File: src/rtl/msdap_pkg.sv
// msdap_pkg: shared constants and types for the MSDAP serial link
package msdap_pkg;
  localparam int WORD_W = 40;
  typedef enum logic {IDLE, SHIFT} s2p_state_t;
endpackage

File: src/rtl/s2p_hold.sv
// s2p_hold: valid/acknowledge holding register with sticky overrun flag
module s2p_hold #(
  parameter int W = 40
) (
  input  logic         SCLK,
  input  logic         CLR,
  input  logic         load,
  input  logic [W-1:0] word,
  input  logic         ack,
  output logic [W-1:0] data,
  output logic         valid,
  output logic         overrun
);
  // a new word wins over an ack; overwriting an unacknowledged word is sticky
  always_ff @(posedge SCLK) begin
    if (CLR) begin
      data    <= '0;
      valid   <= 1'b0;
      overrun <= 1'b0;
    end else if (load) begin
      data    <= word;
      valid   <= 1'b1;
      overrun <= overrun | (valid & ~ack);
    end else if (ack) begin
      valid   <= 1'b0;
    end
  end
endmodule

File: src/rtl/s2p_rx.sv
// s2p_rx: MSB-first serial-to-parallel receiver for the 40-bit word link
module s2p_rx
  import msdap_pkg::*;
#(
  parameter int WIDTH = WORD_W
) (
  input  logic             SCLK,
  input  logic             CLR,
  input  logic             DATAIN,
  input  logic             INREADY,
  input  logic             RDACK,
  output logic [WIDTH-1:0] PDATAOUT,
  output logic             WORDREADY,
  output logic             FRAMEERR,
  output logic             OVERRUN
);
  localparam int CW = $clog2(WIDTH + 1);
  s2p_state_t     state, state_n;
  logic [CW-1:0]  count, count_n;
  logic [WIDTH-1:0] sreg;
  logic           done, ferr_n;
  // completion returns to IDLE with count 0 so a still-high INREADY starts the next word
  always_comb begin
    done    = INREADY && (count == CW'(WIDTH - 1));
    state_n = (INREADY && !done) ? SHIFT : IDLE;
    count_n = (INREADY && !done) ? count + 1'b1 : '0;
    ferr_n  = (state == SHIFT) && !INREADY;
  end
  // state, bit counter, shift register and frame-error pulse
  always_ff @(posedge SCLK) begin
    if (CLR) begin
      state    <= IDLE;
      count    <= '0;
      sreg     <= '0;
      FRAMEERR <= 1'b0;
    end else begin
      state    <= state_n;
      count    <= count_n;
      FRAMEERR <= ferr_n;
      if (INREADY) sreg <= {sreg[WIDTH-2:0], DATAIN};
    end
  end
  s2p_hold #(.W(WIDTH)) u_hold (
    .SCLK    (SCLK),
    .CLR     (CLR),
    .load    (done),
    .word    ({sreg[WIDTH-2:0], DATAIN}),
    .ack     (RDACK),
    .data    (PDATAOUT),
    .valid   (WORDREADY),
    .overrun (OVERRUN)
  );
endmodule

File: config.mk
export PLATFORM = ihp-sg13g2
export DESIGN_NAME = s2p_rx
export DESIGN_NICKNAME = d
export VERILOG_FILES = /design/src/rtl/msdap_pkg.sv /design/src/rtl/s2p_hold.sv /design/src/rtl/s2p_rx.sv
export SDC_FILE = /design/constraint.sdc
export NUM_CORES = 1
export LEC_CHECK = 0
export BUFFER_PORTS_ARGS = -buffer_cell sg13g2_buf_2
export CAP_MARGIN = 20
export CORE_ASPECT_RATIO = 0.5
export CORE_MARGIN = 17
export CORE_UTILIZATION = 40
export DETAILED_ROUTE_END_ITERATION = 16
export SYNTH_ARGS = -nofsm -noshare
export SYNTH_HDL_FRONTEND = slang
export SYNTH_SLANG_ARGS = --single-unit
File: constraint.sdc
create_clock -name SCLK -period 3.07 [get_ports SCLK]
set_clock_uncertainty 0.2 [all_clocks]
set_input_delay 0.1535 -clock SCLK [delete_from_list [all_inputs] [get_ports SCLK]]
set_output_delay 0.1535 -clock SCLK [all_outputs]
set_load 0.05 [all_outputs]
File: ihp-sg13g2_excerpts/config.mk
# From ihp-sg13g2/config.mk (excerpt)
# A value set with ?= is a default, which the design's own settings replace.
export DONT_USE_CELLS += \
sg13g2_lgcp_1 \
sg13g2_sighold \
sg13g2_slgcp_1 \
sg13g2_dfrbp_2
export IO_PLACER_V ?= Metal2
export IO_PLACER_H ?= Metal3
export MIN_ROUTING_LAYER    ?= Metal2
export MAX_ROUTING_LAYER    ?= Metal5
File: ihp-sg13g2_excerpts/tech.lef
# From ihp-sg13g2/lef/sg13g2_tech.lef (excerpt)
LAYER Metal2
  TYPE ROUTING ;
  DIRECTION VERTICAL ;
  PITCH 0.48 ;
  WIDTH 0.20 ;
END Metal2
LAYER Metal3
  TYPE ROUTING ;
  DIRECTION HORIZONTAL ;
  PITCH 0.42 ;
  WIDTH 0.20 ;
END Metal3
LAYER Metal4
  TYPE ROUTING ;
  DIRECTION VERTICAL ;
  PITCH 0.48 ;
  WIDTH 0.20 ;
END Metal4
LAYER Metal5
  TYPE ROUTING ;
  DIRECTION HORIZONTAL ;
  PITCH 0.42 ;
  WIDTH 0.20 ;
END Metal5
# From ihp-sg13g2/lef/sg13g2_stdcell.lef (excerpt)
SITE CoreSite
  CLASS CORE ;
  SIZE 0.48 BY 3.78 ;
END CoreSite
File: ihp-sg13g2_excerpts/setRC.tcl
# From ihp-sg13g2/setRC.tcl (excerpt)
# Resistance in kohm and capacitance in pF, per um of wire. Final timing uses extracted values instead.
set_layer_rc -layer Metal2 -resistance 2.53519E-03 -capacitance 1.69121E-04
set_layer_rc -layer Metal3 -resistance 1.54329E-03 -capacitance 1.82832E-04
set_layer_rc -layer Metal4 -resistance 6.31424E-04 -capacitance 1.66454E-04
set_layer_rc -layer Metal5 -resistance 6.84051E-04 -capacitance 8.57431E-05
set_wire_rc -signal -resistance 2.07259E-03 -capacitance 1.73072E-04
set_wire_rc -clock -resistance 2.48603E-03 -capacitance 1.44812E-04
File: ihp-sg13g2_excerpts/cells.lib
/* Excerpt of the cell library that the flow read, with its values unchanged. It holds, for a
   selection of cell families, the type with the most instances after synthesis of the first run. It
   also covers part of the worst setup path after layout of the first run. Some of that path's arcs
   have their delay table, with only the index points near the path's slews and loads. Further
   tables are examples, with their first few index points only. Other cells, attributes and tables
   are omitted. */
/* ihp-sg13g2/lib/sg13g2_stdcell_typ_1p20V_25C.lib */
library (sg13g2_stdcell_typ_1p20V_25C) {
  delay_model : table_lookup;
  capacitive_load_unit (1,pf);
  leakage_power_unit : "1pW";
  time_unit : "1ns";
  voltage_unit : "1V";
  nom_temperature : 25;
  nom_voltage : 1.2;
  operating_conditions (sg13g2_stdcell_typ_1p20V_25C) {
    process : 1;
    temperature : 25;
    voltage : 1.2;
  }
  power_lut_template (POWER_7x7ds1) {
    variable_1 : input_transition_time;
    variable_2 : total_output_net_capacitance;
  }
  lu_table_template (TIMING_DELAY_7x7ds1) {
    variable_1 : input_net_transition;
    variable_2 : total_output_net_capacitance;
  }
  power_lut_template (passive_POWER_7x1ds1) {
    variable_1 : input_transition_time;
  }
  cell (sg13g2_a21oi_1) {
    area : 9.072;
    cell_leakage_power : 114.477;
    pin (Y) {
      direction : "output";
      function : "!((A1*A2)+B1)";
      max_capacitance : 0.3;
      timing () {
        related_pin : "A2";
        timing_sense : negative_unate;
        timing_type : combinational;
        cell_fall (TIMING_DELAY_7x7ds1) {
          index_1 ("0.0186, 0.0966");
          index_2 ("0.001, 0.0234");
          values ( \
            "0.0437264, 0.138243", \
            "0.0725252, 0.175583" \
          );
        }
      }
    }
    pin (A1) {
      direction : "input";
      capacitance : 0.00301392;
    }
    pin (A2) {
      direction : "input";
      capacitance : 0.00304949;
    }
    pin (B1) {
      direction : "input";
      capacitance : 0.00287829;
    }
  }
  cell (sg13g2_buf_1) {
    area : 7.2576;
    cell_leakage_power : 110.317;
    pin (X) {
      direction : "output";
      function : "A";
      max_capacitance : 0.3;
      timing () {
        related_pin : "A";
        timing_sense : positive_unate;
        timing_type : combinational;
        cell_rise (TIMING_DELAY_7x7ds1) {
          index_1 ("0.0186, 0.0966, 0.174, 0.3294");
          index_2 ("0.001, 0.0234, 0.039, 0.0648");
          values ( \
            "0.0497009, 0.115315, 0.158891, 0.230819", \
            "0.0829743, 0.149228, 0.192875, 0.26469", \
            "0.103788, 0.170779, 0.214343, 0.286279", \
            "0.132908, 0.202704, 0.246186, 0.317797" \
          );
        }
      }
    }
    pin (A) {
      direction : "input";
      capacitance : 0.00226339;
    }
  }
  cell (sg13g2_dfrbpq_1) {
    area : 48.9888;
    cell_leakage_power : 510.516;
    pin (Q) {
      direction : "output";
      function : "IQ";
      max_capacitance : 0.3;
      timing () {
        related_pin : "CLK";
        timing_sense : non_unate;
        timing_type : rising_edge;
        cell_rise (TIMING_DELAY_7x7ds1) {
          index_1 ("0.0186, 0.0966, 0.174");
          index_2 ("0.001, 0.0234");
          values ( \
            "0.156312, 0.221556", \
            "0.193883, 0.259702", \
            "0.219552, 0.28525" \
          );
        }
      }
    }
    pin (CLK) {
      direction : "input";
      capacitance : 0.00276968;
      internal_power () {
        rise_power (passive_POWER_7x1ds1) {
          index_1 ("0.0186, 0.0966, 0.174");
          values ( \
            "0.0110468, 0.0106605, 0.0106869" \
          );
        }
      }
    }
    pin (D) {
      direction : "input";
      capacitance : 0.00141962;
    }
    pin (RESET_B) {
      direction : "input";
      capacitance : 0.00508666;
    }
    ff (IQ,IQN) {
      clear : "RESET_B'";
      clocked_on : "CLK";
      next_state : "D";
    }
  }
  cell (sg13g2_nand2_1) {
    area : 7.2576;
    cell_leakage_power : 81.2456;
    pin (Y) {
      direction : "output";
      function : "!(A*B)";
      max_capacitance : 0.3;
      internal_power () {
        related_pin : "B";
        rise_power (POWER_7x7ds1) {
          index_1 ("0.0186, 0.0966, 0.174");
          index_2 ("0.001, 0.0234, 0.039");
          values ( \
            "0.00191815, 0.00206323, 0.00203896", \
            "0.00176814, 0.00192937, 0.00193448", \
            "0.00188254, 0.00186873, 0.00190522" \
          );
        }
      }
    }
    pin (A) {
      direction : "input";
      capacitance : 0.00288593;
    }
    pin (B) {
      direction : "input";
      capacitance : 0.00297812;
    }
  }
  cell (sg13g2_nand2b_1) {
    area : 9.072;
    pin (Y) {
      direction : "output";
      function : "!(!A_N*B)";
      max_capacitance : 0.3;
      timing () {
        related_pin : "A_N";
        timing_sense : positive_unate;
        timing_type : combinational;
        cell_rise (TIMING_DELAY_7x7ds1) {
          index_1 ("0.0966, 0.174");
          index_2 ("0.001, 0.0234");
          values ( \
            "0.0854411, 0.151485", \
            "0.106475, 0.173123" \
          );
        }
      }
    }
    pin (A_N) {
      direction : "input";
      capacitance : 0.00224218;
    }
    pin (B) {
      direction : "input";
      capacitance : 0.00302537;
    }
  }
  cell (sg13g2_nand3_1) {
    area : 9.072;
    pin (Y) {
      direction : "output";
      function : "!(A*B*C)";
      max_capacitance : 0.3;
      timing () {
        related_pin : "C";
        timing_sense : negative_unate;
        timing_type : combinational;
        cell_fall (TIMING_DELAY_7x7ds1) {
          index_1 ("0.0966, 0.174, 0.3294");
          index_2 ("0.0234, 0.039");
          values ( \
            "0.223763, 0.317191", \
            "0.250183, 0.344842", \
            "0.295429, 0.395541" \
          );
        }
      }
    }
    pin (A) {
      direction : "input";
      capacitance : 0.00287977;
    }
    pin (B) {
      direction : "input";
      capacitance : 0.00300949;
    }
    pin (C) {
      direction : "input";
      capacitance : 0.00297917;
    }
  }
  cell (sg13g2_nor2_1) {
    area : 7.2576;
    cell_leakage_power : 82.9235;
    pin (Y) {
      direction : "output";
      function : "!(A+B)";
      max_capacitance : 0.3;
    }
    pin (A) {
      direction : "input";
      capacitance : 0.00304068;
    }
    pin (B) {
      direction : "input";
      capacitance : 0.00291906;
    }
  }
  cell (sg13g2_nor4_2) {
    area : 21.7728;
    pin (Y) {
      direction : "output";
      function : "!(A+B+C+D)";
      max_capacitance : 0.6;
      timing () {
        related_pin : "C";
        timing_sense : negative_unate;
        timing_type : combinational;
        cell_rise (TIMING_DELAY_7x7ds1) {
          index_1 ("0.174, 0.3294");
          index_2 ("0.001, 0.0468, 0.078");
          values ( \
            "0.13108, 0.416917, 0.602156", \
            "0.153907, 0.466131, 0.653109" \
          );
        }
      }
    }
    pin (A) {
      direction : "input";
      capacitance : 0.00575888;
    }
    pin (B) {
      direction : "input";
      capacitance : 0.00571716;
    }
    pin (C) {
      direction : "input";
      capacitance : 0.00567206;
    }
    pin (D) {
      direction : "input";
      capacitance : 0.00553397;
    }
  }
}
[Word-level counts from Yosys, hierarchy flattened]
Cells that the tools add are included.
Operators by class
  add/subtract/negate cells: 1
  $mul: 0
  divide/modulo/power cells: 0
  $lt $le $gt $ge: 0
  equal/unequal tests: 1
  shift operators: 0
  muxes and demuxes: 3
  bitwise operators: 4
  reduce and logical (&&, ||, !) cells: 7
Operator list (number)
  $add 6x1->6 const B: 1
  $eq 6x6->1 const B: 1
  $logic_and 1x1->1: 3
  $mux 1: 3
  $logic_not 1->1: 2
  $not 1->1: 2
  $reduce_bool 2->1: 1
  $reduce_or 2->1: 1
  $and 1x1->1: 1
  $or 1x1->1: 1
Word-level totals
  register bits after elaboration: 89
  latch bits: 0
  memory bits (writable): 0
  memory bits (read-only): 0
  bits of input ports: 5
  output and inout bits: 43
  word-level logic and storage cells: 23
  memories: 0

[Longest topological paths before layout]
Gate-level depths: netlist of the first run.
  word-level depth: 6
  depth in mapped cells: 7
  mapped depth without buffers: 4

[Hierarchy]
From an unflattened synthesis of the first run, not the netlist that was laid out.
Second synthesis, totals
  cells, all modules: 389
  area, all modules: 7166.9 um2
By module, submodules not included
  s2p_rx: instances 1, cells each 206, area each 3668.7 um2, sequential area each 2302.5 um2
  s2p_hold: instances 1, cells each 183, area each 3498.2 um2, sequential area each 2057.5 um2

[Worst setup path before layout of the first run]
No wires, ideal clock.
  path type: flip-flop to flip-flop
  start: register count[0]
  end: register u_hold.data[32]
  library setup time: 0.126 ns
  data arrival time: 0.910 ns
  required time: 2.744 ns
  slack: 1.834 ns
  cell stages (with the launch flop): 7
  buffers on the path: 2
  period minus slack after synthesis: 1.236 ns
  cells stage by stage: dfrbpq_1 nand3_1 nor4_2 buf_8 buf_8 nand2b_1 a21oi_1
Between the ends
  cells in the longest elaborated chain, start to end: 2
RTL lines
  from (decl): line s2p_rx.sv:19  | logic [CW-1:0] count, count_n;
  from (signal assigned): line s2p_rx.sv:38  | count <= count_n;
  $eq 6x6->1: line s2p_rx.sv:24  | done = INREADY && (count == CW'(WIDTH - 1));
  $logic_and 1x1->1: line s2p_rx.sv:24
  to (signal assigned): line s2p_hold.sv:21  | data <= word;
  to (decl): line s2p_hold.sv:10  | output logic [W-1:0] data,
Every way passes these cells.
A chain may end at the register's enable or synchronous reset.

[Worst setup path in the final report of the first run]
  start: register count[0]
  end: register u_hold.data[27]
Same word-level chain as after synthesis.

[Use of the excerpt's cells after synthesis of the first run]
Instances and area
  nand2_1: number 119, area of all instances 863.7 um2
  dfrbpq_1: number 89, area of all instances 4360.0 um2
  a21oi_1: number 82, area of all instances 743.9 um2
  nand2b_1: number 42, area of all instances 381.0 um2
  buf_1: number 17, area of all instances 123.4 um2
  nor2_1: number 9, area of all instances 65.3 um2
  nor4_2: number 1, area of all instances 21.8 um2
  nand3_1: number 1, area of all instances 9.1 um2
  other types (11): number 26, area of all instances 366.5 um2
  total: number 386, area of all instances 6934.6 um2

[Cell delays on the worst setup path of the routed design of the first run]
With extracted wires. A load is pins plus wire; the timer also models wire resistance, so a delay can differ from the table's value at that load.
Launch
  path type: flip-flop to flip-flop
  clock arrival at the launching flip-flop: 0.2902 ns
Arcs
  dfrbpq_1: arc CLK->Q, transitions rise->rise, wire delay to the input 0.0000 ns, input slew 0.0287 ns, fanout 5, output load 0.0234 pF, cell delay 0.2263 ns
  nand3_1: arc C->Y, transitions rise->fall, wire delay to the input 0.0002 ns, input slew 0.1009 ns, fanout 4, output load 0.0254 pF, cell delay 0.2372 ns
  nor4_2: arc C->Y, transitions fall->rise, wire delay to the input 0.0004 ns, input slew 0.2256 ns, fanout 5, output load 0.0220 pF, cell delay 0.2738 ns
  buf_1: arc A->X, transitions rise->rise, wire delay to the input 0.0002 ns, input slew 0.2491 ns, fanout 6, output load 0.0250 pF, cell delay 0.1903 ns
  buf_1: arc A->X, transitions rise->rise, wire delay to the input 0.0004 ns, input slew 0.1092 ns, fanout 6, output load 0.0222 pF, cell delay 0.1490 ns
  buf_1: arc A->X, transitions rise->rise, wire delay to the input 0.0001 ns, input slew 0.0982 ns, fanout 4, output load 0.0140 pF, cell delay 0.1218 ns
  buf_1: arc A->X, transitions rise->rise, wire delay to the input 0.0002 ns, input slew 0.0664 ns, fanout 8, output load 0.0287 pF, cell delay 0.1508 ns
  nand2b_1: arc A_N->Y, transitions rise->rise, wire delay to the input 0.0003 ns, input slew 0.1230 ns, fanout 1, output load 0.0042 pF, cell delay 0.1020 ns
  a21oi_1: arc A2->Y, transitions rise->fall, wire delay to the input 0.0000 ns, input slew 0.0332 ns, fanout 1, output load 0.0026 pF, cell delay 0.0562 ns
End of the path
  data arrival time: 1.7993 ns
  required time: 3.0457 ns
  slack: 1.2464 ns

==> flow_summary.html, run 1 <==
<table>
<tr><th>Metric</th><th>Value</th></tr>
<tr><th colspan="2">Status</th></tr>
<tr><td>Outcome</td><td>finished, violations left</td></tr>
<tr><td>Failing checks</td><td>max-fanout violations</td></tr>
<tr><th colspan="2">Worst setup path</th></tr>
<tr><td>Kind of end point of the critical path</td><td>flip-flop</td></tr>
<tr><td>Crit Path Category</td><td>reg2reg</td></tr>
<tr><td>Register-to-Register Path Depth</td><td>8</td></tr>
<tr><td>Critical Path Start Type</td><td>flip-flop</td></tr>
<tr><td>Worst endpoint data arrival time</td><td>1.80 ns</td></tr>
<tr><td>Largest driver fanout on the critical path</td><td>8</td></tr>
<tr><td>Req. time, crit path</td><td>roughly 3.1 ns</td></tr>
<tr><th colspan="2">Global route</th></tr>
<tr><td>First-pass GRT wire length</td><td>approximately 18000 um</td></tr>
<tr><td>Pin count of the biggest net entering global routing</td><td>17</td></tr>
<tr><td>Combined global-route utilization of all metal layers</td><td>0.0542</td></tr>
<tr><td>Congestion Overflow GR</td><td>0</td></tr>
<tr><td>Initial antenna violation count</td><td>0</td></tr>
<tr><td>Via count of the first global-routing pass</td><td>just under 3000</td></tr>
<tr><th colspan="2">STA</th></tr>
<tr><td>Worst hold slack after final layout</td><td>0.0565 ns</td></tr>
<tr><td>Final setup violation count</td><td>0</td></tr>
<tr><td>RSZ-0062 raised after global routing</td><td>no</td></tr>
<tr><td>Clock period minus final worst setup slack</td><td>1.82 ns</td></tr>
<tr><td>Fin Setup TNS</td><td>0 ns</td></tr>
<tr><td>Final clock period utilization by the worst path</td><td>0.594</td></tr>
<tr><td>Worst slew pin tran</td><td>0.249 ns</td></tr>
<tr><td>FMAX</td><td>548 MHz</td></tr>
<tr><td>Final critical-path setup slack</td><td>around 1.2 ns</td></tr>
<tr><td>Final Hold Vio Count</td><td>0</td></tr>
<tr><td>Worst slew margin</td><td>0.901</td></tr>
<tr><td>Final count of pins violating max slew</td><td>0</td></tr>
<tr><td>Pins over their fanout limit</td><td>1</td></tr>
<tr><th colspan="2">Layout</th></tr>
<tr><td>Layout-stage area growth over the synthesis result</td><td>26.9%</td></tr>
<tr><td>Fraction of layout instances using a drive strength above 1</td><td>0.116</td></tr>
<tr><td>Final nets</td><td>560</td></tr>
<tr><td>Storage cell area</td><td>0.00436 sq mm</td></tr>
<tr><td>Post-route cell area</td><td>0.00880 sq mm</td></tr>
<tr><td>Fraction of the core area covered by cells at the end of the flow</td><td>0.522</td></tr>
<tr><td>Count of placed standard cells in the final layout, fillers left out</td><td>560</td></tr>
<tr><td>Area of combinational cells with multiple inputs</td><td>0.00222 sq mm</td></tr>
<tr><td>Antenna diode instance count</td><td>0</td></tr>
<tr><td>Number of fill cells</td><td>about 960</td></tr>
<tr><th colspan="2">Power</th></tr>
<tr><td>Total power density per cell area</td><td>315 mW/mm^2</td></tr>
<tr><td>Maximum resistive drop on vdd</td><td>5.44 mV</td></tr>
<tr><td>Static power due to leakage</td><td>542 nW</td></tr>
<tr><td>Post-layout power</td><td>2.77 mW</td></tr>
<tr><th colspan="2">Logic synthesis</th></tr>
<tr><td>Number of library cell types mapped by synthesis</td><td>19</td></tr>
<tr><td>Post-synth design cell area</td><td>approximately 0.007 sq mm</td></tr>
<tr><td>Total of flip-flops plus latches after synthesis</td><td>roughly 90</td></tr>
<tr><td>Leading post-synthesis cells by cell area</td><td>sg13g2_dfrbpq_1 (63%), sg13g2_nand2_1 (12%), sg13g2_a21oi_1 (11%)</td></tr>
<tr><td>Post-synthesis cell count</td><td>386</td></tr>
<tr><td>Post-Synthesis Mean Instance Area</td><td>18.0 sq um</td></tr>
<tr><td>Fraction of the yosys area taken by sequential cells</td><td>0.629</td></tr>
<tr><td>Fraction of post-synthesis cell area in the top cell type by area</td><td>0.629</td></tr>
<tr><td>Cell taking the most area after synthesis</td><td>sg13g2_dfrbpq_1</td></tr>
<tr><td>Yosys synthesis warning count</td><td>1</td></tr>
<tr><th colspan="2">Detailed routing</th></tr>
<tr><td>Violation count after the first detailed-route iteration</td><td>113</td></tr>
<tr><td>Via count</td><td>between 2000 and 3000</td></tr>
<tr><td>Detail-routed via count per cell</td><td>4.99</td></tr>
<tr><td>Total wire length after detailed routing</td><td>between 10000 and 15000 um</td></tr>
<tr><td>Count of antenna-violating nets left after detailed routing</td><td>0</td></tr>
<tr><td>Final routed DRC violation total</td><td>0</td></tr>
<tr><td>Detailed Routing Iterations Pass 1</td><td>4</td></tr>
<tr><td>Post-DR wirelength/cell</td><td>19.0 um</td></tr>
<tr><th colspan="2">Floorplanning</th></tr>
<tr><td>Area of the die</td><td>0.0280 sq mm</td></tr>
<tr><td>Area of the core region</td><td>0.0169 sq mm</td></tr>
<tr><td>Die H</td><td>127 um</td></tr>
<tr><td>Die Span X</td><td>220 um</td></tr>
<tr><td>Tap Count</td><td>0</td></tr>
<tr><td>Number of primary I/O pins</td><td>48</td></tr>
<tr><td># rows</td><td>24</td></tr>
<tr><td>Starting Density</td><td>0.411</td></tr>
<tr><th colspan="2">Clock tree</th></tr>
<tr><td>Master cell of the clock root buffer</td><td>sg13g2_buf_8</td></tr>
<tr><td>Latest clock arrival within the worst-skew pair</td><td>0.29 ns</td></tr>
<tr><td>Clk slew on worst S/H paths</td><td>0.03 ns</td></tr>
<tr><td>TritonCTS clock tree</td><td>built</td></tr>
<tr><td>Longest Clk Path Bufs</td><td>2</td></tr>
<tr><td>TritonCTS buffer count</td><td>17</td></tr>
<tr><td>H-tree levels</td><td>4</td></tr>
<tr><td>Total of cells resized after clock tree synthesis</td><td>0</td></tr>
<tr><td># clock sinks</td><td>89</td></tr>
<tr><th colspan="2">Placed design</th></tr>
<tr><td>Cell total after placement</td><td>532</td></tr>
<tr><td>Count of input and output buffers</td><td>47</td></tr>
<tr><td>Placed wire-length estimate</td><td>7970 um</td></tr>
<tr><td>Standard cell area after detailed placement</td><td>0.00795 sq mm</td></tr>
<tr><td>Routability congestion estimate</td><td>0.453</td></tr>
<tr><td>Post-Place Worst Slack</td><td>1.23 ns</td></tr>
<tr><th colspan="2">Worst hold path</th></tr>
<tr><td>Hold path depth</td><td>2</td></tr>
<tr><td>Worst hold-check path type</td><td>reg2reg</td></tr>
<tr><th colspan="2">Job</th></tr>
<tr><td>Max cap viols</td><td>0</td></tr>
</table>
-- cell usage after synthesis --
cell type / instances
sg13g2_xor2_1: 1
sg13g2_xnor2_1: 2
sg13g2_nor4_2: 1
sg13g2_nor3_1: 2
sg13g2_buf_1: 17
sg13g2_tiehi: 1
sg13g2_buf_2: 2
sg13g2_inv_1: 3
sg13g2_dfrbpq_1: 89
sg13g2_nand2_1: 119
sg13g2_o21ai_1: 2
sg13g2_nand4_1: 1
sg13g2_buf_8: 8
sg13g2_nor2b_1: 3
sg13g2_mux2_1: 1
sg13g2_nand2b_1: 42
sg13g2_nor2_1: 9
sg13g2_nand3_1: 1
sg13g2_a21oi_1: 82
-- registers in the layout, indices dropped and copies added, names as in the netlist --
register / flops
u_hold.data: 40
sreg: 39
count: 6
FRAMEERR: 1
state: 1
u_hold.overrun: 1
u_hold.valid: 1
-- repair_timing --
item,in CTS,in global routing
hold buffers,4,0
setup buffers,0,0
endpoints found under the hold margin,14,0
-- cell type report --
cell class	count	area share
multi-input combinational	266	0.252
sequential	89	0.496
tie	89	0.0734
clock buffer	17	0.0852
clock inverter	7	0.00433
timing repair buffer	89	0.0872
inverter	3	0.00186
-- critical path, cell delays in order (launching register included) --
cell and delay [ns]:
sg13g2_dfrbpq_1 0.23, sg13g2_nand3_1 0.24, sg13g2_nor4_2 0.27, sg13g2_buf_1 0.19
sg13g2_buf_1 0.15, sg13g2_buf_1 0.12, sg13g2_buf_1 0.15, sg13g2_nand2b_1 0.10
sg13g2_a21oi_1 0.06
-- cells in the final DEF, fill, tap and decap left out --
master                netlist  final
sg13g2_mux2_1               1      1
sg13g2_buf_1               17     38
sg13g2_o21ai_1              2      2
sg13g2_inv_1                3     10
sg13g2_nor4_2               1      1
sg13g2_nor2_1               9      9
sg13g2_nor3_1               2      2
sg13g2_buf_8                8      1
sg13g2_tiehi                1     89
sg13g2_nand4_1              1      1
sg13g2_nand3_1              1      1
sg13g2_buf_16               0     16
sg13g2_nor2b_1              3      3
sg13g2_xnor2_1              2      2
sg13g2_nand2b_1            42     42
sg13g2_nand2_1            119    119
sg13g2_a21oi_1             82     82
sg13g2_dlygate4sd3_1        0      4
sg13g2_dfrbpq_1            89     89
sg13g2_buf_2                2     47
sg13g2_xor2_1               1      1
-- metal layers --
metal / vias up / global-route usage / routed length, um
Metal5: - / 0 / 0
Metal4: 0 / 0 / 135
Metal1: 1578 / - / -
Metal3: 14 / 0.0868 / 4630
Metal2: 1201 / 0.136 / 5880
-- where the power goes --
group | total (mW) | switching (mW) | internal [mW]
clock network | 1.15 | 0.360 | 0.786
registers | 1.58 | 0.00171 | 1.57
logic | 0.0462 | 0.0357 | 0.0105
-- cells by family (layout without fill, tap and decap cells) --
group	Yosys count	in the layout	synth area share
AOI/OAI and AO/OA	84	84	0.110
xor gates and xnor gates	3	3	0.00628
muxes	1	1	0.00262
other	1	89	0.00105
DFF	89	89	0.629
buffers and inverters	30	116	0.0500
and+or+nand+nor	178	178	0.201
-- final timing paths --
kind	from	end	slack, ns
setup / recovery	count[0]	u_hold.data[27]	1.25
hold reg to reg	state	FRAMEERR	0.06
setup reg to reg	count[0]	u_hold.data[27]	1.25
hold / removal	state	FRAMEERR	0.06
Power figures use the tool's default switching activity.
==> inputs of run 2 (changes only) <==
clock period = 1.8 ns   (was 3.07 ns; I/O delays follow)
==> run 2 against run 1 <==
  * The run still ends with max-fanout violations unresolved
  * Combinational power is 71% higher
  * Non-clock buffer count is 1 higher
  * Fmax is 18% higher
  * Clock power is 70% higher
  * Sequential power is 70% higher
  * Sequential share of layout area is 0.18 points lower
  * Die area stayed put
  * Cell count is 0.18% higher
  * Routed wire length is 1.2% lower
  * Critical path depth is 2 lower
  * Highest routed layer unchanged
==> flow_summary.html, run 2 (synthesis gave the netlist of run 1 again) <==
<table>
<tr><th>Metric</th><th>Value</th></tr>
<tr><th colspan="2">Status</th></tr>
<tr><td>Outcome</td><td>finished, violations left</td></tr>
<tr><td>Failing checks</td><td>max-fanout violations</td></tr>
<tr><th colspan="2">Detailed routing</th></tr>
<tr><td>Count of antenna-violating nets left after detailed routing</td><td>0 (unchanged)</td></tr>
<tr><td>Detail-routed via count per cell</td><td>5.00 (+0.32%)</td></tr>
<tr><td>Post-DR wirelength/cell</td><td>18.8 um (-1.4%)</td></tr>
<tr><td>Violation count after the first detailed-route iteration</td><td>153 (+35%)</td></tr>
<tr><td>Final routed DRC violation total</td><td>0 (unchanged)</td></tr>
<tr><td>Total wire length after detailed routing</td><td>10500 um (-1.2%)</td></tr>
<tr><td>Detailed Routing Iterations Pass 1</td><td>4 (unchanged)</td></tr>
<tr><td>Via count</td><td>2807 (+0.50%)</td></tr>
<tr><th colspan="2">Global route</th></tr>
<tr><td>Combined global-route utilization of all metal layers</td><td>0.0541 (-0.000105)</td></tr>
<tr><td>Pin count of the biggest net entering global routing</td><td>17 (unchanged)</td></tr>
<tr><td>Via count of the first global-routing pass</td><td>2950 (-0.37%)</td></tr>
<tr><td>Congestion Overflow GR</td><td>0 (unchanged)</td></tr>
<tr><td>First-pass GRT wire length</td><td>17500 um (-0.49%)</td></tr>
<tr><td>Initial antenna violation count</td><td>0 (unchanged)</td></tr>
<tr><th colspan="2">Worst setup path</th></tr>
<tr><td>Crit Path Category</td><td>reg2reg</td></tr>
<tr><td>Launch point of the worst reg-to-reg path</td><td>count[0]</td></tr>
<tr><td>Crit path max-delay cell type</td><td>sg13g2_nor4_2</td></tr>
<tr><td>Worst reg2reg endpoint</td><td>u_hold.data[11]</td></tr>
<tr><td>Largest driver fanout on the critical path</td><td>8 (unchanged)</td></tr>
<tr><td>Kind of end point of the critical path</td><td>flip-flop</td></tr>
<tr><td>Worst endpoint data arrival time</td><td>1.52 ns (-0.28 ns)</td></tr>
<tr><td>Worst setup slack for register-to-register paths</td><td>0.25 ns (-0.99 ns)</td></tr>
<tr><td>Register-to-Register Path Depth</td><td>6 (-2)</td></tr>
<tr><td>Cell occurring most often along the worst timing path</td><td>sg13g2_buf_1</td></tr>
<tr><td>Max stage delay on crit path</td><td>0.24 ns (-0.03 ns)</td></tr>
<tr><td>Critical path, cell by cell</td><td>nand3_1 &gt; nor4_2 &gt; buf_1 &gt; buf_1 &gt; nand2b_1 &gt; a21oi_1</td></tr>
<tr><td>Worst setup path startpoint</td><td>count[0]</td></tr>
<tr><td>Critical Path Start Type</td><td>flip-flop</td></tr>
<tr><td>Req. time, crit path</td><td>1.77 ns (-1.28 ns)</td></tr>
<tr><td>Capturing element of the worst setup path</td><td>u_hold.data[11]</td></tr>
<tr><th colspan="2">Power</th></tr>
<tr><td>Gate power share</td><td>0.017 (about the same)</td></tr>
<tr><td>Static power due to leakage</td><td>541 nW (-0.15%)</td></tr>
<tr><td>Total power density per cell area</td><td>535 mW/mm^2 (+70%)</td></tr>
<tr><td>Proportion of total power due to net switching</td><td>0.144 (about the same)</td></tr>
<tr><td>Maximum resistive drop on vdd</td><td>15.9 mV (+190%)</td></tr>
<tr><td>Net switching component of the power</td><td>0.677 mW (+70%)</td></tr>
<tr><td>Portion of total power attributed to the clock network</td><td>0.414 (about the same)</td></tr>
<tr><td>Proportion of power drawn by flip-flops and latches</td><td>0.569 (about the same)</td></tr>
<tr><td>Cell internal pwr</td><td>4.04 mW (+71%)</td></tr>
<tr><td>Post-layout power</td><td>4.72 mW (+71%)</td></tr>
<tr><th colspan="2">Layout</th></tr>
<tr><td>Most flop-heavy register</td><td>u_hold.data</td></tr>
<tr><td>Final nets</td><td>561 (+0.18%)</td></tr>
<tr><td>Most common cell after layout, fill and taps aside</td><td>sg13g2_nand2_1</td></tr>
<tr><td>Flip-flop count of the largest register after layout</td><td>40 (unchanged)</td></tr>
<tr><td>Antenna diode instance count</td><td>0 (unchanged)</td></tr>
<tr><td>Post-route cell area</td><td>0.00883 sq mm (+0.37%)</td></tr>
<tr><td>Biggest registers after layout</td><td>u_hold.data x40, sreg x39, count x6</td></tr>
<tr><td>Fraction of the core area covered by cells at the end of the flow</td><td>0.524 (+0.00194)</td></tr>
<tr><td>Fraction of layout instances using a drive strength above 1</td><td>0.121 (+0.00514)</td></tr>
<tr><td>Layout-stage area growth over the synthesis result</td><td>27.3%</td></tr>
<tr><td>Number of fill cells</td><td>967 (+0.42%)</td></tr>
<tr><td>Commonest cells after routing, fill and taps aside</td><td>sg13g2_nand2_1 (119), sg13g2_dfrbpq_1 (89), sg13g2_tiehi (89)</td></tr>
<tr><th colspan="2">Placed design</th></tr>
<tr><td>Placed wire-length estimate</td><td>7860 um (-1.4%)</td></tr>
<tr><td>Count of input and output buffers</td><td>47 (unchanged)</td></tr>
<tr><td>Standard cell area after detailed placement</td><td>0.00798 sq mm (+0.41%)</td></tr>
<tr><td>Routability congestion estimate</td><td>0.453 (-0.11%)</td></tr>
<tr><th colspan="2">Floorplanning</th></tr>
<tr><td>Starting Density</td><td>0.411 (unchanged)</td></tr>
<tr><td>Die H</td><td>127 um (unchanged)</td></tr>
<tr><td>Die Span X</td><td>220 um (unchanged)</td></tr>
<tr><td>Area of the core region</td><td>0.0169 sq mm (unchanged)</td></tr>
<tr><td>Tap Count</td><td>0 (unchanged)</td></tr>
<tr><td>Area of the die</td><td>0.0280 sq mm (unchanged)</td></tr>
<tr><td># rows</td><td>24 (unchanged)</td></tr>
<tr><td>Number of primary I/O pins</td><td>48 (unchanged)</td></tr>
<tr><th colspan="2">STA</th></tr>
<tr><td>Final count of pins violating max slew</td><td>0 (unchanged)</td></tr>
<tr><td>RSZ-0062 raised after global routing</td><td>no</td></tr>
<tr><td>Pins over their fanout limit</td><td>1 (unchanged)</td></tr>
<tr><td>Worst slew pin tran</td><td>0.216 ns (-0.0326 ns)</td></tr>
<tr><td>Worst slew margin</td><td>0.914 (+0.0130)</td></tr>
<tr><td>Final setup violation count</td><td>0 (unchanged)</td></tr>
<tr><td>Final clock period utilization by the worst path</td><td>0.860 (+0.266)</td></tr>
<tr><td>Fin Setup TNS</td><td>0 ns (unchanged)</td></tr>
<tr><td>Final Hold Vio Count</td><td>0 (unchanged)</td></tr>
<tr><td>FMAX</td><td>646 MHz (+18%)</td></tr>
<tr><td>Clock period minus final worst setup slack</td><td>1.55 ns (-0.276 ns)</td></tr>
<tr><th colspan="2">Clock tree</th></tr>
<tr><td>H-tree levels</td><td>4 (unchanged)</td></tr>
<tr><td>TritonCTS buffer count</td><td>17 (unchanged)</td></tr>
<tr><td>Total of cells resized after clock tree synthesis</td><td>0 (unchanged)</td></tr>
<tr><td>Latest clock arrival within the worst-skew pair</td><td>0.30 ns (about the same)</td></tr>
<tr><td>Master cell of the clock root buffer</td><td>sg13g2_buf_8</td></tr>
<tr><td>TritonCTS clock tree</td><td>built</td></tr>
<tr><td># clock sinks</td><td>89 (unchanged)</td></tr>
<tr><td>Clk slew on worst S/H paths</td><td>0.03 ns (about the same)</td></tr>
<tr><td>Longest Clk Path Bufs</td><td>2 (unchanged)</td></tr>
<tr><th colspan="2">Job</th></tr>
<tr><td>Max cap viols</td><td>0 (unchanged)</td></tr>
<tr><th colspan="2">Worst hold path</th></tr>
<tr><td>Worst hold-check path type</td><td>reg2reg</td></tr>
</table>
==> run 2: changes by cell type in the layout (fill, tap and decap cells not counted), sizes merged <==
cell,previous run,this run
buf,102,103
==> run 2: cell type report <==
| class | instances | area [sq um] | share of cell area |
|---|---|---|---|
| Tie cell | 89 | 646 | 0.0731 |
| Timing Repair Buffer | 90 | 800 | 0.0906 |
| Multi-Input combinational cell | 266 | 2220 | 0.251 |
| Clock buffer | 17 | 749 | 0.0849 |
| Clock inverter | 7 | 38.1 | 0.00431 |
| Sequential cell | 89 | 4360 | 0.494 |
| Inverter | 3 | 16.3 | 0.00185 |
==> run 2: critical path, delay by kind of cell, from the launching register on <==
kind | cells | cell delay (ns)
compound gates | 1 | 0.06
simple gates | 3 | 0.54
buf+inv | 2 | 0.40
flops | 1 | 0.22
==> run 2: power by group through the flow <==
stage / logic, mW / clock network (mW) / registers (mW)
finish: 0.0788 / 1.96 / 2.69
global route: 0.0914 / 2.08 / 2.69
CTS: 0.0775 / 1.99 / 2.69
detailed placement: 0.0720 / 0 / 2.71
global placement: 0.0728 / 0 / 2.71
floorplan: 0.0500 / 0 / 2.71
==> run 2: per-layer routing <==
metal,GRT usage,routed length (um),up-vias,share of wire
Metal5,0,0,-,0
Metal4,0,128,0,0.012
Metal1,-,-,1578,-
Metal3,0.0863,4550,25,0.43
Metal2,0.136,5840,1204,0.56
==> run 2: how the worst min path moves through the flow <==
stage           start              to  depth (start not counted)  slack (ns)
2_1_floorplan  DATAIN  u_hold.data[0]                          2      -0.004
3_3_place_gp    state        FRAMEERR                          2        0.05
3_5_place_dp    state        FRAMEERR                          2        0.05
4_1_cts         state        FRAMEERR                          2        0.06
5_1_grt         state        FRAMEERR                          2        0.08
6_report        state        FRAMEERR                          2        0.06
==> run 2: what timing repair did <==
item | in CTS | in global routing
hold endpoints to repair | 45 | 0
setup buffers | 0 | 0
hold buffers | 4 | 0
==> run 2: through the flow <==
| stage | hold WS, ns | cells | setup WS (ns) |
|---|---|---|---|
| after detailed placement | 0.0520 | 533 | 0.236 |
| after global placement | 0.0520 | 533 | 0.319 |
| after floorplan | -0.00424 | 474 | 0.564 |
| final | 0.0600 | 561 | 0.252 |
| after global routing | 0.0761 | 561 | 0.0994 |
| after CTS | 0.0598 | 561 | 0.219 |
==> inputs of run 3 (changes only) <==
CORE_MARGIN = default   (was 17)
CORE_UTILIZATION = 45   (was 40)
PLACE_DENSITY = 0.66   (was default)
==> run 3 against run 2 <==
  * Register-to-register slack about the same
  * Global-route usage grew 0.45 points
  * Die area decreased by 7.6%
  * Worst setup slack gained 0.0039 ns
  * Non-clock buffer count up 6
  * Largest power group unchanged
  * Utilization is 8.4 points higher
  * The flow still finishes with violations (max-fanout violations)
  * Clock-buffer cell count stayed put
==> flow_summary.html, run 3 (synthesis gave the netlist of run 1 again) <==
<table>
<tr><th>Metric</th><th>Value</th></tr>
<tr><th colspan="2">Clock tree</th></tr>
<tr><td>Post-CTS Repair Setup Buffers</td><td>0 (unchanged)</td></tr>
<tr><td>TritonCTS clock tree</td><td>built</td></tr>
<tr><td>Total of cells resized after clock tree synthesis</td><td>0 (unchanged)</td></tr>
<tr><td>Master cell of the clock root buffer</td><td>sg13g2_buf_8</td></tr>
<tr><td>Longest Clk Path Bufs</td><td>2 (unchanged)</td></tr>
<tr><td>TritonCTS buffer count</td><td>17 (unchanged)</td></tr>
<tr><td>H-tree levels</td><td>4 (unchanged)</td></tr>
<tr><td>Latest clock arrival within the worst-skew pair</td><td>0.30 ns (about the same)</td></tr>
<tr><td>Clk slew on worst S/H paths</td><td>0.03 ns (about the same)</td></tr>
<tr><td># clock sinks</td><td>89 (unchanged)</td></tr>
<tr><th colspan="2">Power</th></tr>
<tr><td>Maximum resistive drop on vdd</td><td>11.3 mV (-29%)</td></tr>
<tr><td>Static power due to leakage</td><td>400 nW (-26%)</td></tr>
<tr><td>Gate power share</td><td>0.017 (about the same)</td></tr>
<tr><td>Total power density per cell area</td><td>532 mW/mm^2 (-0.47%)</td></tr>
<tr><td>Cell internal pwr</td><td>4.04 mW (about the same)</td></tr>
<tr><td>Proportion of power drawn by flip-flops and latches</td><td>0.570 (about the same)</td></tr>
<tr><td>Portion of total power attributed to the clock network</td><td>0.413 (about the same)</td></tr>
<tr><td>Post-layout power</td><td>4.71 mW (-0.13%)</td></tr>
<tr><td>Proportion of total power due to net switching</td><td>0.142 (-0.00111)</td></tr>
<tr><td>Net switching component of the power</td><td>0.671 mW (-0.90%)</td></tr>
<tr><th colspan="2">Global route</th></tr>
<tr><td>Initial antenna violation count</td><td>0 (unchanged)</td></tr>
<tr><td>Combined global-route utilization of all metal layers</td><td>0.0587 (+0.00455)</td></tr>
<tr><td>Congestion Overflow GR</td><td>0 (unchanged)</td></tr>
<tr><td>Via count of the first global-routing pass</td><td>2988 (+1.3%)</td></tr>
<tr><td>First-pass GRT wire length</td><td>17800 um (+1.4%)</td></tr>
<tr><td>Pin count of the biggest net entering global routing</td><td>17 (unchanged)</td></tr>
<tr><th colspan="2">Floorplanning</th></tr>
<tr><td>Die H</td><td>123 um (-3.4%)</td></tr>
<tr><td>Area of the die</td><td>0.0259 sq mm (-7.6%)</td></tr>
<tr><td>Starting Density</td><td>0.476 (+0.0645)</td></tr>
<tr><td>Area of the core region</td><td>0.0146 sq mm (-14%)</td></tr>
<tr><td>Tap Count</td><td>0 (unchanged)</td></tr>
<tr><td># rows</td><td>22 (-8.3%)</td></tr>
<tr><td>Die Span X</td><td>211 um (-4.4%)</td></tr>
<tr><td>Number of primary I/O pins</td><td>48 (unchanged)</td></tr>
<tr><th colspan="2">Worst setup path</th></tr>
<tr><td>Buffers &amp; Inverters on Critical Path</td><td>3 (+1)</td></tr>
<tr><td>Register-to-Register Path Depth</td><td>7 (+1)</td></tr>
<tr><td>Critical Path Start Type</td><td>flip-flop</td></tr>
<tr><td>Largest driver fanout on the critical path</td><td>8 (unchanged)</td></tr>
<tr><td>Cell occurring most often along the worst timing path</td><td>sg13g2_buf_2</td></tr>
<tr><td>Crit Path Category</td><td>reg2reg</td></tr>
<tr><td>Worst reg2reg endpoint</td><td>u_hold.data[4]</td></tr>
<tr><td>Kind of end point of the critical path</td><td>flip-flop</td></tr>
<tr><td>Req. time, crit path</td><td>1.77 ns (about the same)</td></tr>
<tr><td>Family with the most delay on the worst path</td><td>simple AND/OR/NAND/NOR gates</td></tr>
<tr><td>Worst endpoint data arrival time</td><td>1.52 ns (about the same)</td></tr>
<tr><td>Launch point of the worst reg-to-reg path</td><td>count[0]</td></tr>
<tr><td>Max stage delay on crit path</td><td>0.22 ns (-0.02 ns)</td></tr>
<tr><td>Critical path, cell by cell</td><td>nand3_1 &gt; nor4_2 &gt; buf_2 &gt; buf_2 &gt; buf_1 &gt; nand2b_1 &gt; a21oi_1</td></tr>
<tr><td>Worst setup slack for register-to-register paths</td><td>0.26 ns (about the same)</td></tr>
<tr><td>Crit path max-delay cell type</td><td>sg13g2_dfrbpq_1</td></tr>
<tr><th colspan="2">Worst hold path</th></tr>
<tr><td>Worst hold-check path type</td><td>reg2reg</td></tr>
<tr><td>Hold path depth</td><td>2 (unchanged)</td></tr>
<tr><td>Hold path start</td><td>state</td></tr>
<tr><td>Destination of the worst hold path</td><td>FRAMEERR</td></tr>
<tr><th colspan="2">STA</th></tr>
<tr><td>Final Hold Vio Count</td><td>0 (unchanged)</td></tr>
<tr><td>FMAX</td><td>648 MHz (+0.25%)</td></tr>
<tr><td>Worst slew pin tran</td><td>0.199 ns (-0.0173 ns)</td></tr>
<tr><td>Worst slew margin</td><td>0.921 (+0.00689)</td></tr>
<tr><td>Pins over their fanout limit</td><td>1 (unchanged)</td></tr>
<tr><td>Final critical-path setup slack</td><td>0.256 ns (+0.00392 ns)</td></tr>
<tr><td>Final count of pins violating max slew</td><td>0 (unchanged)</td></tr>
<tr><td>Clock period minus final worst setup slack</td><td>1.54 ns (-0.00392 ns)</td></tr>
<tr><td>RSZ-0062 raised after global routing</td><td>no</td></tr>
<tr><td>Final setup violation count</td><td>0 (unchanged)</td></tr>
<tr><td>Fin Setup TNS</td><td>0 ns (unchanged)</td></tr>
<tr><td>Final clock period utilization by the worst path</td><td>0.858 (-0.00218)</td></tr>
<tr><th colspan="2">Detailed routing</th></tr>
<tr><td>Post-DR wirelength/cell</td><td>18.7 um (-0.15%)</td></tr>
<tr><td>Detail-routed via count per cell</td><td>4.95 (-1.0%)</td></tr>
<tr><td>Count of antenna-violating nets left after detailed routing</td><td>0 (unchanged)</td></tr>
<tr><td>Violation count after the first detailed-route iteration</td><td>115 (-25%)</td></tr>
<tr><td>Detailed Routing Iterations Pass 1</td><td>4 (unchanged)</td></tr>
<tr><td>Total wire length after detailed routing</td><td>10600 um (+0.92%)</td></tr>
<tr><td>Via count</td><td>2808 (+0.036%)</td></tr>
<tr><td>Final routed DRC violation total</td><td>0 (unchanged)</td></tr>
<tr><th colspan="2">Status</th></tr>
<tr><td>Outcome</td><td>finished, violations left</td></tr>
<tr><td>Failing checks</td><td>max-fanout violations</td></tr>
<tr><th colspan="2">Layout</th></tr>
<tr><td>Flip-flop count of the largest register after layout</td><td>40 (unchanged)</td></tr>
<tr><td>Final nets</td><td>567 (+1.1%)</td></tr>
<tr><td>Number of fill cells</td><td>771 (-20%)</td></tr>
<tr><td>Storage cell area</td><td>0.00436 sq mm (unchanged)</td></tr>
<tr><td>Commonest cells after routing, fill and taps aside</td><td>sg13g2_nand2_1 (119), sg13g2_dfrbpq_1 (89), sg13g2_tiehi (89)</td></tr>
<tr><td>Post-route cell area</td><td>0.00886 sq mm (+0.35%)</td></tr>
<tr><td>Fraction of layout instances using a drive strength above 1</td><td>0.127 (+0.00577)</td></tr>
<tr><td>Area of combinational cells with multiple inputs</td><td>0.00222 sq mm (unchanged)</td></tr>
<tr><td>Antenna diode instance count</td><td>0 (unchanged)</td></tr>
<tr><td>Fraction of the core area covered by cells at the end of the flow</td><td>0.608 (+0.0842)</td></tr>
<tr><td>Layout-stage area growth over the synthesis result</td><td>27.8%</td></tr>
<tr><td>Biggest registers after layout</td><td>u_hold.data x40, sreg x39, count x6</td></tr>
<tr><td>Most common cell after layout, fill and taps aside</td><td>sg13g2_nand2_1</td></tr>
<tr><td>Most flop-heavy register</td><td>u_hold.data</td></tr>
<tr><th colspan="2">Placed design</th></tr>
<tr><td>Placed wire-length estimate</td><td>7930 um (+0.90%)</td></tr>
<tr><td>Standard cell area after detailed placement</td><td>0.00801 sq mm (+0.39%)</td></tr>
<tr><td>Post-Place Worst Slack</td><td>0.262 ns (+0.0257 ns)</td></tr>
<tr><td>Routability congestion estimate</td><td>0.465 (+2.7%)</td></tr>
<tr><td>Count of input and output buffers</td><td>47 (unchanged)</td></tr>
<tr><th colspan="2">Job</th></tr>
<tr><td>Max cap viols</td><td>0 (unchanged)</td></tr>
</table>
run 3: worst max path at each step:
stage	startpoint	endpoint	depth (start not counted)
after floorplan	count[0]	u_hold.data[32]	6
after global placement	count[0]	u_hold.data[24]	7
after detailed placement	count[0]	u_hold.data[20]	7
after CTS	count[0]	u_hold.data[7]	7
after global routing	count[0]	u_hold.overrun	7
final	count[0]	u_hold.data[4]	7
run 3: layout make-up:
type | instances | area share
inverter | 3 | 0.00184
tie | 89 | 0.0729
sequential | 89 | 0.492
timing repair buffer | 96 | 0.0938
multi-input combinational | 266 | 0.251
clock buffer | 17 | 0.0846
clock inverter | 7 | 0.00430
run 3: per-layer routing:
metal   track usage  vias to the layer above  wire length, um
Metal3       0.0999                       10             4930
Metal5            0                        -                0
Metal2        0.139                     1207             5660
Metal1            -                     1591                -
Metal4            0                        0               21
run 3: worst min-delay path: stages (launching register included):
cell             delay (ns)
sg13g2_dfrbpq_1        0.16
sg13g2_inv_1           0.03
sg13g2_nor3_1          0.04
run 3: timing repair:
item                                   in CTS  in global routing
endpoints found under the hold margin      35                  0
setup endpoints to repair                   0                  0
hold buffers                                4                  0
run 3: through the flow:
stage | std cells | hold slack [ns]
after floorplan | 474 | -0.00424
after global placement | 539 | 0.0542
after detailed placement | 539 | 0.0569
after CTS | 567 | 0.0645
after global routing | 567 | 0.0874
final | 567 | 0.0625
run 3: power groups by stage:
stage | Sequential, mW | Clock (mW) | Combinational (mW)
5_1_grt | 2.69 | 2.07 | 0.0927
4_1_cts | 2.69 | 1.99 | 0.0778
6_report | 2.69 | 1.95 | 0.0798
2_1_floorplan | 2.71 | 0 | 0.0500
3_3_place_gp | 2.71 | 0 | 0.0727
3_5_place_dp | 2.71 | 0 | 0.0722
